===== config.mk =====
export PLATFORM = ihp-sg13g2
export DESIGN_NAME = io_bridge_mux_flat
export DESIGN_NICKNAME = d
export VERILOG_FILES = /design/src/rtl/io_bridge_mux_if.sv /design/src/rtl/io_bridge_mux.sv /design/src/flat_wrapper.sv
export SDC_FILE = /design/constraint.sdc
export NUM_CORES = 1
export LEC_CHECK = 0
export BUFFER_PORTS_ARGS = -buffer_cell sg13g2_buf_2
export CAP_MARGIN = 10
export CORE_AREA = 25 25 262 206
export DETAILED_ROUTE_END_ITERATION = 7
export DIE_AREA = 0 0 287 231
export PLACE_DENSITY = 0.59
export SKIP_CTS_REPAIR_TIMING = 1
export SLEW_MARGIN = 25
export SYNTH_ARGS = -nofsm -noshare
export SYNTH_HDL_FRONTEND = slang
export SYNTH_SLANG_ARGS = --single-unit

===== constraint.sdc =====
create_clock -name clk_from_cpu -period 1.5 [get_ports clk_from_cpu]
set_clock_uncertainty 0.05 [all_clocks]
set_input_delay 0.375 -clock clk_from_cpu [delete_from_list [all_inputs] [get_ports clk_from_cpu]]
set_output_delay 0.375 -clock clk_from_cpu [all_outputs]
set_load 0.05 [all_outputs]

===== src/rtl/io_bridge_mux_if.sv =====
// CPU, DRAM and peripheral-slot signals of the bridge in one bundle.
// The bridge uses the slave view; the CPU and target models use the master view.
interface io_bridge_mux_if #(
  parameter int unsigned NUM_SLV = 6,
  parameter int unsigned DATA_W  = 32
);
  logic                        req_from_cpu;
  logic                        we_from_cpu;
  logic [31:0]                 addr_from_cpu;
  logic [DATA_W-1:0]           wdata_from_cpu;
  logic [DATA_W-1:0]           rdata_to_cpu;
  logic                        ack_to_cpu;
  logic                        err_to_cpu;
  logic                        busy_to_cpu;

  logic                        req_to_dram;
  logic                        we_to_dram;
  logic [31:0]                 addr_to_dram;
  logic [DATA_W-1:0]           wdata_to_dram;
  logic [DATA_W-1:0]           rdata_from_dram;
  logic                        rdy_from_dram;

  logic [NUM_SLV-1:0]          sel_to_slv;
  logic                        we_to_slv;
  logic [31:0]                 addr_to_slv;
  logic [DATA_W-1:0]           wdata_to_slv;
  logic [NUM_SLV*DATA_W-1:0]   rdata_from_slv;
  logic [NUM_SLV-1:0]          rdy_from_slv;

  modport slave (
    input  req_from_cpu, we_from_cpu, addr_from_cpu, wdata_from_cpu,
    output rdata_to_cpu, ack_to_cpu, err_to_cpu, busy_to_cpu,
    output req_to_dram, we_to_dram, addr_to_dram, wdata_to_dram,
    input  rdata_from_dram, rdy_from_dram,
    output sel_to_slv, we_to_slv, addr_to_slv, wdata_to_slv,
    input  rdata_from_slv, rdy_from_slv
  );

  modport master (
    output req_from_cpu, we_from_cpu, addr_from_cpu, wdata_from_cpu,
    input  rdata_to_cpu, ack_to_cpu, err_to_cpu, busy_to_cpu,
    input  req_to_dram, we_to_dram, addr_to_dram, wdata_to_dram,
    output rdata_from_dram, rdy_from_dram,
    input  sel_to_slv, we_to_slv, addr_to_slv, wdata_to_slv,
    output rdata_from_slv, rdy_from_slv
  );
endinterface


===== src/rtl/io_bridge_mux.sv =====
// CPU-to-DRAM/peripheral bridge: decodes one access at a time, waits for the
// target's ready (or a timeout) and returns registered data with a one-cycle ack.
module io_bridge_mux #(
  parameter int unsigned        NUM_SLV   = 6,
  parameter int unsigned        DATA_W    = 32,
  parameter logic [19:0]        PERI_PAGE = 20'hFFFFF,
  parameter logic [11:0]        SLV_BASE  = 12'h000,
  parameter logic [NUM_SLV-1:0] RD_MASK   = '1,
  parameter logic [NUM_SLV-1:0] WR_MASK   = '1,
  parameter int unsigned        TIMEOUT   = 15
) (
  input  logic           clk_from_cpu,
  input  logic           rst_from_cpu,
  io_bridge_mux_if.slave bus
);

  localparam int unsigned CNT_W = (TIMEOUT == 0) ? 1 : $clog2(TIMEOUT + 1);
  localparam logic [CNT_W-1:0] CNT_LAST = CNT_W'(TIMEOUT);
  localparam logic [CNT_W-1:0] CNT_MAX  = '1;

  typedef enum logic [1:0] {IDLE, ACCESS, RESP} state_e;

  state_e             state_q, state_d;
  logic [31:0]        addr_q, addr_d;
  logic               we_q, we_d;
  logic [DATA_W-1:0]  wdata_q, wdata_d;
  logic [DATA_W-1:0]  rdata_q, rdata_d;
  logic               err_q, err_d;
  logic               dram_q, dram_d;
  logic [NUM_SLV-1:0] sel_q, sel_d;
  logic [CNT_W-1:0]   cnt_q, cnt_d;

  logic [NUM_SLV-1:0] hit;
  logic               peri;
  logic               tgt_rdy;
  logic [DATA_W-1:0]  slv_rdata;
  logic [DATA_W-1:0]  tgt_rdata;

  // Address decode of the incoming request and muxing of the active target.
  always_comb begin
    hit  = '0;
    peri = (bus.addr_from_cpu[31:12] == PERI_PAGE);
    for (int k = 0; k < NUM_SLV; k++) begin
      hit[k] = (bus.addr_from_cpu[11:0] == SLV_BASE + 12'(4 * k));
    end
    slv_rdata = '0;
    for (int k = 0; k < NUM_SLV; k++) begin
      if (sel_q[k]) slv_rdata = bus.rdata_from_slv[k*DATA_W +: DATA_W];
    end
    // Only the selected target's ready counts; others are masked off by sel_q.
    tgt_rdy   = dram_q ? bus.rdy_from_dram : |(sel_q & bus.rdy_from_slv);
    tgt_rdata = dram_q ? bus.rdata_from_dram : slv_rdata;
  end

  // NOTE: every signal gets a hold-value default first so no latch is inferred.
  always_comb begin
    state_d = state_q;
    addr_d  = addr_q;
    we_d    = we_q;
    wdata_d = wdata_q;
    rdata_d = rdata_q;
    err_d   = err_q;
    dram_d  = dram_q;
    sel_d   = sel_q;
    cnt_d   = cnt_q;
    case (state_q)
      IDLE: begin
        if (bus.req_from_cpu) begin
          addr_d  = bus.addr_from_cpu;
          we_d    = bus.we_from_cpu;
          wdata_d = bus.wdata_from_cpu;
          err_d   = 1'b0;
          cnt_d   = '0;
          if (!peri) begin
            dram_d  = 1'b1;
            state_d = ACCESS;
          end else if (hit == '0 || (bus.we_from_cpu && (hit & WR_MASK) == '0)) begin
            err_d   = 1'b1;
            rdata_d = '1;
            state_d = RESP;
          end else if (!bus.we_from_cpu && (hit & RD_MASK) == '0) begin
            // Read-protected slot answers like the legacy bridge: all ones, no error.
            rdata_d = '1;
            state_d = RESP;
          end else begin
            sel_d   = hit;
            state_d = ACCESS;
          end
        end
      end
      ACCESS: begin
        if (tgt_rdy) begin
          rdata_d = we_q ? '0 : tgt_rdata;
          err_d   = 1'b0;
          dram_d  = 1'b0;
          sel_d   = '0;
          state_d = RESP;
        end else if (TIMEOUT != 0 && cnt_q == CNT_LAST) begin
          rdata_d = '1;
          err_d   = 1'b1;
          dram_d  = 1'b0;
          sel_d   = '0;
          state_d = RESP;
        end else if (cnt_q != CNT_MAX) begin
          cnt_d = cnt_q + 1'b1;
        end
      end
      RESP:    state_d = IDLE;
      default: state_d = IDLE;
    endcase
  end

  // NOTE: state registers use non-blocking assignments so every flop samples
  // the pre-edge values of the others.
  always_ff @(posedge clk_from_cpu) begin
    if (rst_from_cpu) begin
      state_q <= IDLE;
      addr_q  <= '0;
      we_q    <= 1'b0;
      wdata_q <= '0;
      rdata_q <= '0;
      err_q   <= 1'b0;
      dram_q  <= 1'b0;
      sel_q   <= '0;
      cnt_q   <= '0;
    end else begin
      state_q <= state_d;
      addr_q  <= addr_d;
      we_q    <= we_d;
      wdata_q <= wdata_d;
      rdata_q <= rdata_d;
      err_q   <= err_d;
      dram_q  <= dram_d;
      sel_q   <= sel_d;
      cnt_q   <= cnt_d;
    end
  end

  always_comb begin
    bus.req_to_dram   = dram_q;
    bus.we_to_dram    = dram_q & we_q;
    bus.addr_to_dram  = addr_q;
    bus.wdata_to_dram = wdata_q;
    bus.sel_to_slv    = sel_q;
    bus.we_to_slv     = (|sel_q) & we_q;
    bus.addr_to_slv   = addr_q;
    bus.wdata_to_slv  = wdata_q;
    bus.ack_to_cpu    = (state_q == RESP);
    bus.err_to_cpu    = (state_q == RESP) & err_q;
    bus.rdata_to_cpu  = rdata_q;
    bus.busy_to_cpu   = (state_q != IDLE);
  end

endmodule


===== src/flat_wrapper.sv =====
// flat-port wrapper written by rule: the top's interface ports become plain ports
module io_bridge_mux_flat 
#(
  parameter int unsigned        NUM_SLV   = 6,
  parameter int unsigned        DATA_W    = 32,
  parameter logic [19:0]        PERI_PAGE = 20'hFFFFF,
  parameter logic [11:0]        SLV_BASE  = 12'h000,
  parameter logic [NUM_SLV-1:0] RD_MASK   = '1,
  parameter logic [NUM_SLV-1:0] WR_MASK   = '1,
  parameter int unsigned        TIMEOUT   = 15
)
  (clk_from_cpu, rst_from_cpu, bus_req_from_cpu, bus_we_from_cpu, bus_addr_from_cpu, bus_wdata_from_cpu, bus_rdata_to_cpu, bus_ack_to_cpu, bus_err_to_cpu, bus_busy_to_cpu, bus_req_to_dram, bus_we_to_dram, bus_addr_to_dram, bus_wdata_to_dram, bus_rdata_from_dram, bus_rdy_from_dram, bus_sel_to_slv, bus_we_to_slv, bus_addr_to_slv, bus_wdata_to_slv, bus_rdata_from_slv, bus_rdy_from_slv);
  io_bridge_mux_if #(.NUM_SLV(NUM_SLV), .DATA_W(DATA_W)) bus_i ();
  input  logic clk_from_cpu;
  input  logic rst_from_cpu;
  input wire logic [$bits(bus_i.req_from_cpu)-1:0] bus_req_from_cpu;
  input wire logic [$bits(bus_i.we_from_cpu)-1:0] bus_we_from_cpu;
  input wire logic [$bits(bus_i.addr_from_cpu)-1:0] bus_addr_from_cpu;
  input wire logic [$bits(bus_i.wdata_from_cpu)-1:0] bus_wdata_from_cpu;
  output wire logic [$bits(bus_i.rdata_to_cpu)-1:0] bus_rdata_to_cpu;
  output wire logic [$bits(bus_i.ack_to_cpu)-1:0] bus_ack_to_cpu;
  output wire logic [$bits(bus_i.err_to_cpu)-1:0] bus_err_to_cpu;
  output wire logic [$bits(bus_i.busy_to_cpu)-1:0] bus_busy_to_cpu;
  output wire logic [$bits(bus_i.req_to_dram)-1:0] bus_req_to_dram;
  output wire logic [$bits(bus_i.we_to_dram)-1:0] bus_we_to_dram;
  output wire logic [$bits(bus_i.addr_to_dram)-1:0] bus_addr_to_dram;
  output wire logic [$bits(bus_i.wdata_to_dram)-1:0] bus_wdata_to_dram;
  input wire logic [$bits(bus_i.rdata_from_dram)-1:0] bus_rdata_from_dram;
  input wire logic [$bits(bus_i.rdy_from_dram)-1:0] bus_rdy_from_dram;
  output wire logic [$bits(bus_i.sel_to_slv)-1:0] bus_sel_to_slv;
  output wire logic [$bits(bus_i.we_to_slv)-1:0] bus_we_to_slv;
  output wire logic [$bits(bus_i.addr_to_slv)-1:0] bus_addr_to_slv;
  output wire logic [$bits(bus_i.wdata_to_slv)-1:0] bus_wdata_to_slv;
  input wire logic [$bits(bus_i.rdata_from_slv)-1:0] bus_rdata_from_slv;
  input wire logic [$bits(bus_i.rdy_from_slv)-1:0] bus_rdy_from_slv;
  assign bus_i.req_from_cpu = bus_req_from_cpu;
  assign bus_i.we_from_cpu = bus_we_from_cpu;
  assign bus_i.addr_from_cpu = bus_addr_from_cpu;
  assign bus_i.wdata_from_cpu = bus_wdata_from_cpu;
  assign bus_rdata_to_cpu = bus_i.rdata_to_cpu;
  assign bus_ack_to_cpu = bus_i.ack_to_cpu;
  assign bus_err_to_cpu = bus_i.err_to_cpu;
  assign bus_busy_to_cpu = bus_i.busy_to_cpu;
  assign bus_req_to_dram = bus_i.req_to_dram;
  assign bus_we_to_dram = bus_i.we_to_dram;
  assign bus_addr_to_dram = bus_i.addr_to_dram;
  assign bus_wdata_to_dram = bus_i.wdata_to_dram;
  assign bus_i.rdata_from_dram = bus_rdata_from_dram;
  assign bus_i.rdy_from_dram = bus_rdy_from_dram;
  assign bus_sel_to_slv = bus_i.sel_to_slv;
  assign bus_we_to_slv = bus_i.we_to_slv;
  assign bus_addr_to_slv = bus_i.addr_to_slv;
  assign bus_wdata_to_slv = bus_i.wdata_to_slv;
  assign bus_i.rdata_from_slv = bus_rdata_from_slv;
  assign bus_i.rdy_from_slv = bus_rdy_from_slv;
  io_bridge_mux #(.NUM_SLV(NUM_SLV), .DATA_W(DATA_W), .PERI_PAGE(PERI_PAGE), .SLV_BASE(SLV_BASE), .RD_MASK(RD_MASK), .WR_MASK(WR_MASK), .TIMEOUT(TIMEOUT)) u_core (.clk_from_cpu(clk_from_cpu), .rst_from_cpu(rst_from_cpu), .bus(bus_i));
endmodule

==> flow_summary.yaml, run 1 <==
finish:
  diodes: 0
  fillCellCount: 2686
  drive_above_1_share: 0.369
  num-nets-final: 1781
  areaGrowthSynthToFinish_pct: 49.7
  multiInputGateArea_um2: 5530
  regArea_um2: 5440
routing:
  ant_nets: 0
  drt-initial-drc-count: 510
  dr.pass1.iters: 5
  drc: 0
  wl_per_cell_um: 33.5
  vias_per_cell: 5.58
  vias: 8257
  wl_um: 49600
die:
  initial_core_util: 0.297
  well_tap_count: 0
  io-pin-count: 471
  fp.dieH_um: 231
  die_area_um2: 66300
  die_x_um: 287
  row_count: 47
  core_area_um2: 42000
timing:
  tightestPinTransition_ps: 260
  hold_viol_final: 0
  setup-violations-final: 0
  fin_crit_sh: 0.949
  rsz0062_at_grt: "yes"
  final.setup.worst_slack_ps: 77.1
  fmax_mhz: 703
  slew_viol_final: 0
  setup-tns-final_ps: 0
  drv_fanout: 1
  period_needed_ps: 1420
  slew_headroom: 0.896
logic_synthesis:
  syn_inst: 849
  syn_area_per_cell_um2: 14.7
  syn_area_um2: 12500
  yosysSeqAreaShare: 0.436
  ys_ff_latch: 111
  yosys_warnings: 1
  synth_cell_type_count: 34
global_routing:
  grt_max_degree: 17
  grt_pass1_wl_um: 69500
  grt_usage: 0.0944
  grt_pass1_vias: 8712
  overflow: 0
  antenna_found_initial: 0
clocking:
  cts_buffers: 17
  clock_path_buffers: 2
  clk_pin_slew_ps: 30
  cts_root_buffer: "buf_8"
  cts_tree: "done"
  clk_latency_ps: 300
  htreeDepth: 4
  cts_num_sinks: 111
power:
  finalPower_w: 0.00868
  power.leakage_nw: 1550
  ir_worst_vdd_mv: 9.56
  cellPowerDensity_nw_per_um2: 465
setup_path:
  crit_required_ps: 1070
  endpoint_kind: "primary output"
  arrival_ps: 1000
  crit_fanout: 6
  start_kind: "register"
  crit_type: "register to primary output"
status:
  status: "complete, but fails checks"
  failed_checks: "fanout limit"
placed_design:
  io_buffer_count: 470
  dp_hpwl_um: 43600
  post-place-ws_ps: -191
  gp_congestion: 0.652
min_path:
  hold_class: "input port to register"
flow_run:
  max_cap_violations: 0
==> layer usage <==
layer   track usage  vias to the layer above  wire [µm]
Metal5            0                        -          1
Metal4     0.000383                        2        837
Metal3        0.164                      145      23400
Metal2        0.217                     3861      25400
Metal1            -                     4249          -
==> Yosys cell counts (all sizes together) <==
cell	instances	area share
and4	4	0.0047
a221oi	103	0.12
nor4	3	0.0035
nand4	46	0.040
nand2	138	0.081
inv	41	0.018
a22oi	2	0.0017
or3	1	0.0010
mux2	2	0.0029
xnor2	2	0.0023
and2	4	0.0029
a21o	8	0.0081
o21ai	67	0.049
nor3	6	0.0049
tiehi	1	0.00058
dfrbpq	111	0.44
a21oi	105	0.077
nand3b	1	0.0010
nand3	4	0.0029
buf	145	0.10
nor2b	11	0.0083
nand2b	34	0.025
nor2	9	0.0055
or2	1	0.00073
==> flip-flops by register name (all words and copies together) (netlist names) <==
| register | cells |
|---|---|
| u_core.bus.req_to_dram | 1 |
| u_core.we_q | 1 |
| u_core.bus.sel_to_slv | 6 |
| u_core.bus.rdata_to_cpu | 32 |
| u_core.bus.wdata_to_dram | 32 |
| u_core.err_q | 1 |
| u_core.bus.addr_to_dram | 32 |
| u_core.state_q | 2 |
| u_core.cnt_q | 4 |
==> critical path: stages (launching register included) <==
cell and delay, ps:
dfrbpq_1 250, buf_4 160, buf_1 130, buf_4 160
==> placed cells by master (no fill, tap or decap), types with 3 or more instances in the layout <==
master,instances
nor2b_2,3
a21o_1,8
a221oi_1,103
nand3_1,4
buf_1,130
inv_1,41
buf_16,17
and2_1,4
a21oi_1,103
and4_1,4
nor2b_1,8
buf_2,497
dfrbpq_1,111
nor2_1,8
nand2_1,137
buf_8,14
nand4_1,46
o21ai_1,67
tiehi,111
nor3_1,5
nand2b_1,34
buf_4,8
==> stage by stage <==
| stage | hold WS, ps | instances | utilization | cell area, µm² |
|---|---|---|---|---|
| after detailed placement | 234 | 1461 | 0.426 | 17900 |
| final | 192 | 1481 | 0.445 | 18700 |
| after global routing | 162 | 1481 | 0.445 | 18700 |
| after floorplan | 214 | 959 | - | 13300 |
| after global placement | 228 | 1461 | 0.426 | 17900 |
| after CTS | 156 | 1479 | 0.444 | 18600 |
==> cell families (layout without fill, tap and decap cells) <==
group | count (synthesis) | count (layout) | share of synthesized area
AOI/OAI and AO/OA | 285 | 285 | 0.255
muxes | 2 | 2 | 0.00291
buffers and inverters | 186 | 708 | 0.122
xor gates and xnor gates | 2 | 2 | 0.00233
and+or+nand+nor | 262 | 262 | 0.181
other | 1 | 111 | 0.000582
DFF | 111 | 111 | 0.436
==> where the power goes <==
| part | switching, W | internal [W] |
|---|---|---|
| logic | 0.00117 | 0.000634 |
| registers | 0.000107 | 0.00431 |
| clock network | 0.000857 | 0.00160 |
==> final cells by class <==
class                   instances  area share
clock buffers                  17      0.0401
inverters                      41      0.0120
multi-input cells             551       0.296
repair buffers                649       0.317
clock inverters                 1    0.000291
tie cells                     111      0.0431
flip-flops and latches        111       0.291
==> path summary, 6_finish.rpt <==
check,startpoint,to,slack [ps],cells after the start
setup / recovery,u_core.bus.sel_to_slv[4],bus_sel_to_slv[4],80,3
hold / removal,rst_from_cpu,u_core.bus.addr_to_dram[2],190,2
setup reg to reg,u_core.bus.sel_to_slv[1],u_core.bus.rdata_to_cpu[14],90,6
hold reg to reg,u_core.cnt_q[3],u_core.cnt_q[3],240,2
Power figures use the tool's default switching activity.
==> inputs of run 2 (changes only) <==
--- a/config.mk
+++ b/config.mk
@@ -10,7 +10,6 @@
 export CORE_AREA = 25 25 262 206
 export DETAILED_ROUTE_END_ITERATION = 7
 export DIE_AREA = 0 0 287 231
-export PLACE_DENSITY = 0.59
 export SKIP_CTS_REPAIR_TIMING = 1
 export SLEW_MARGIN = 25
 export SYNTH_ARGS = -nofsm -noshare
==> flow_summary.yaml, run 2 (synthesis results as in run 1) <==
status:
  status: "complete, but fails checks"
  failed_checks: "fanout limit"
clocking:
  htreeDepth: 4
  cts_tree: "done"
  clock_path_buffers: 2
  clk_latency_ps: 300
  cts_num_sinks: 111
  clk_pin_slew_ps: 30
  cts_buffers: 17
  cts_root_buffer: "buf_8"
power:
  power_frac_clock: 0.283
  p_comb_frac: 0.207
  seqPwrFrac: 0.510
  ir_worst_vdd_mv: 10.3
  finalPower_w: 0.00867
  power.leakage_nw: 1550
  power.internal_w: 0.00653
  switchingPower_w: 0.00214
  cellPowerDensity_nw_per_um2: 463
  swShare: 0.247
routing:
  vias: 8317
  ant_nets: 0
  wl_per_cell_um: 33.6
  drc: 0
  drt-initial-drc-count: 556
  vias_per_cell: 5.61
  wl_um: 49800
  dr.pass1.iters: 5
placed_design:
  post-place-ws_ps: -190
  dp_hpwl_um: 44100
  gp_congestion: 0.638
  io_buffer_count: 470
die:
  die_x_um: 287
  core_area_um2: 42000
  io-pin-count: 471
  fp.dieH_um: 231
  die_area_um2: 66300
  well_tap_count: 0
  initial_core_util: 0.297
  row_count: 47
finish:
  regArea_um2: 5440
  diodes: 0
  final_common_cell: "buf_2"
  areaGrowthSynthToFinish_pct: 50.1
  fillCellCount: 2675
  multiInputGateArea_um2: 5530
  num-nets-final: 1783
  mostFrequentLayoutCells: "buf_2 (500), nand2_1 (137), buf_1 (123)"
  drive_above_1_share: 0.376
timing:
  hold_slack_ps: 194
  fmax_mhz: 696
  period_needed_ps: 1440
  drv_fanout: 1
  final.setup.worst_slack_ps: 63.4
  slew_headroom: 0.902
  slew_viol_final: 0
  setup-violations-final: 0
  hold_viol_final: 0
  fin_crit_sh: 0.958
  tightestPinTransition_ps: 245
setup_path:
  start_kind: "register"
  crit_fanout: 8
  endpoint_kind: "primary output"
  arrival_ps: 1010
  crit_type: "register to primary output"
  crit_required_ps: 1070
global_routing:
  grt_pass1_wl_um: 69800
  grt_usage: 0.0949
  antenna_found_initial: 0
  grt_max_degree: 17
  grt_pass1_vias: 8784
  overflow: 0
min_path:
  hold_class: "input port to register"
flow_run:
  max_cap_violations: 0
-- run 2: cell types whose count changed in the layout (fill, tap and decap cells not counted) --
cell / before / now
buf_4: 8 / 14
nor2b_2: 3 / 4
buf_16: 17 / 16
dfrbpq_1: 111 / 110
nor2b_1: 8 / 7
dfrbpq_2: 0 / 1
buf_8: 14 / 15
buf_2: 497 / 500
buf_1: 130 / 123
inv_1: 41 / 42
inv_2: 1 / 0
-- run 2: through the flow --
stage | area, µm² | TNS (ps) | util | std cells
3_5_place_dp | 17900 | -5510 | 0.426 | 1465
5_1_grt | 18700 | -37.0 | 0.446 | 1483
3_3_place_gp | 17900 | -5210 | 0.426 | 1465
6_report | 18700 | 0 | 0.446 | 1483
2_1_floorplan | 13300 | 0 | - | 959
4_1_cts | 18600 | -82.5 | 0.444 | 1483
-- run 2: layout make-up --
class | count | share of cell area
repair buffers | 651 | 0.319
multi-input cells | 551 | 0.296
flip-flops and latches | 111 | 0.291
tie cells | 111 | 0.0430
clock buffers | 17 | 0.0400
inverters | 41 | 0.0119
clock inverters | 1 | 0.000291
-- run 2: path summary, 6_finish.rpt --
kind,cells past startpoint,start,slack [ps],endpoint
worst min-delay path,3,bus_wdata_from_cpu[10],190,u_core.bus.wdata_to_dram[10]
worst min register to register,2,u_core.cnt_q[3],250,u_core.cnt_q[3]
worst max register to register,6,u_core.bus.sel_to_slv[1],110,u_core.bus.rdata_to_cpu[31]
worst max-delay path,4,u_core.bus.sel_to_slv[1],60,bus_we_to_slv
-- run 2: power by group through the flow --
stage          Clock (W)  Combinational (W)  Sequential, W
4_1_cts          0.00252            0.00180        0.00442
2_1_floorplan          0           0.000713        0.00478
3_5_place_dp           0            0.00180        0.00446
5_1_grt          0.00263            0.00192        0.00444
6_report         0.00246            0.00180        0.00442
3_3_place_gp           0            0.00178        0.00445
-- run 2: metal layers --
layer	wire length, µm	part of all wire	GRT usage	up-vias
Metal5	2	0.000040	0	-
Metal4	1120	0.023	0	2
Metal3	22600	0.45	0.159	188
Metal1	-	-	-	4262
Metal2	26000	0.52	0.226	3865
-- run 2: critical path, cell delays in order (launching register included) --
cell,delay [ps]
dfrbpq_1,230
buf_4,130
nor4_2,150
a21oi_2,90
buf_4,120
==> inputs of run 3 (changes only) <==
--- a/config.mk
+++ b/config.mk
@@ -7,9 +7,10 @@
 export LEC_CHECK = 0
 export BUFFER_PORTS_ARGS = -buffer_cell sg13g2_buf_2
 export CAP_MARGIN = 10
-export CORE_AREA = 25 25 262 206
+export CORE_AREA = 18 18 255 199
 export DETAILED_ROUTE_END_ITERATION = 7
-export DIE_AREA = 0 0 287 231
+export DIE_AREA = 0 0 273 217
+export PLACE_DENSITY = 0.64
 export SKIP_CTS_REPAIR_TIMING = 1
 export SLEW_MARGIN = 25
 export SYNTH_ARGS = -nofsm -noshare
==> flow_summary.yaml, run 3 (synthesis results as in run 1) <==
power:
  cellPowerDensity_nw_per_um2: 461
  power.leakage_nw: 1550
  ir_worst_vdd_mv: 10.2
finish:
  fin_cells: 1486
  areaGrowthSynthToFinish_pct: 51.1
  diodes: 0
  drive_above_1_share: 0.379
  regArea_um2: 5440
  final_common_cell: "buf_2"
  mostFrequentLayoutCells: "buf_2 (501), nand2_1 (137), buf_1 (121)"
  final_area_um2: 18800
  fillCellCount: 2673
  fin_util: 0.448
  num-nets-final: 1786
  multiInputGateArea_um2: 5530
global_routing:
  grt_pass1_wl_um: 66500
  antenna_found_initial: 0
  overflow: 0
  grt_usage: 0.0990
  grt_pass1_vias: 8608
  grt_max_degree: 17
die:
  io-pin-count: 471
  core_area_um2: 42000
  fp.dieH_um: 217
  well_tap_count: 0
  die_area_um2: 59200
  die_x_um: 273
  row_count: 47
  initial_core_util: 0.297
placed_design:
  dp_hpwl_um: 41000
  io_buffer_count: 470
  place_area_um2: 18000
  placed_cells_incl_taps: 1468
  gp_congestion: 0.598
min_path:
  holdPathEnd: "u_core.bus.wdata_to_dram[13]"
  hold_class: "input port to register"
  whs_path_depth: 3
  hold_start: "bus_wdata_from_cpu[13]"
routing:
  wl_per_cell_um: 31.4
  ant_nets: 0
  dr.pass1.iters: 4
  vias: 8261
  route.metal3.wl_um: 20700
  drt-initial-drc-count: 559
  wl_metal2_um: 24600
  metal4WireLength_um: 1350
  wl_um: 46700
  drc: 0
  vias_per_cell: 5.56
timing:
  rsz0062_at_grt: "no"
  slew_headroom: 0.901
  slew_viol_final: 0
  hold_viol_final: 0
  setup-tns-final_ps: 0
  fmax_mhz: 697
  period_needed_ps: 1430
  fin_crit_sh: 0.956
  tightestPinTransition_ps: 248
  setup-violations-final: 0
  drv_fanout: 1
setup_path:
  reg2regPathDepth: 8
  crit_fanout: 6
  arrival_ps: 1010
  cp_common_cell: "buf_1"
  slowest_stage: "dfrbpq_1"
  slowest_delay_ps: 230
  critical_path.cell_chain: "buf_1 > buf_1 > buf_2"
  endpoint_kind: "primary output"
  reg2reg_slack_ps: 100
  crit_required_ps: 1070
  worstReg2RegEnd: "u_core.bus.rdata_to_cpu[5]"
  r2r_start: "u_core.bus.sel_to_slv[3]"
  start_kind: "register"
  crit_type: "register to primary output"
clocking:
  clk_latency_ps: 300
  cts_buffers: 17
  cts_num_sinks: 111
  cts_tree: "done"
  cts_root_buffer: "buf_8"
  clock_path_buffers: 2
  htreeDepth: 4
  clk_pin_slew_ps: 30
flow_run:
  max_cap_violations: 0
status:
  status: "complete, but fails checks"
  failed_checks: "fanout limit"
run 3: cell count changes in the layout (fill, tap and decap cells not counted), sizes merged:
cell  delta
buf      +3
run 3: cell type report:
type	count	share of cell area
clock buffer	17	0.0398
clock inverter	1	0.000289
inverter	41	0.0120
multi-input combinational	551	0.293
sequential	111	0.289
tie	111	0.0427
timing repair buffer	654	0.323
run 3: how the worst max path moves through the flow:
stage                              from  cells past startpoint                          to  slack, ps
3_5_place_dp      bus_addr_from_cpu[25]                      8  u_core.bus.rdata_to_cpu[7]       -210
2_1_floorplan  u_core.bus.sel_to_slv[5]                      5               bus_we_to_slv         30
4_1_cts        u_core.bus.sel_to_slv[0]                      4               bus_we_to_slv       -100
5_1_grt        u_core.bus.sel_to_slv[5]                      3           bus_sel_to_slv[5]          3
6_report       u_core.bus.sel_to_slv[5]                      3           bus_sel_to_slv[5]         70
3_3_place_gp      bus_addr_from_cpu[25]                      8  u_core.bus.rdata_to_cpu[0]       -180
run 3: critical path, delay by kind of cell (launching register included):
family   cells  cell delay, ps
flops        1             230
buf+inv      3             480
run 3: power by group:
part	internal (W)	switching, W
Combinational	0.000649	0.00116
Clock	0.00160	0.000856
Sequential	0.00431	0.000108
run 3: per-layer routing:
| layer | part of all wire | global-route usage | up-vias |
|---|---|---|---|
| Metal1 | - | - | 4275 |
| Metal2 | 0.53 | 0.240 | 3819 |
| Metal3 | 0.44 | 0.163 | 167 |
| Metal4 | 0.029 | 0 | 0 |
| Metal5 | 0 | 0 | - |
run 3: per-stage QoR:
stage,power [W],hold WS (ps),setup WS (ps)
2_1_floorplan,0.00549,214,26.8
3_3_place_gp,0.00625,230,-183
3_5_place_dp,0.00627,235,-211
4_1_cts,0.00876,163,-95.7
5_1_grt,0.00899,156,2.98
6_report,0.00869,191,65.3
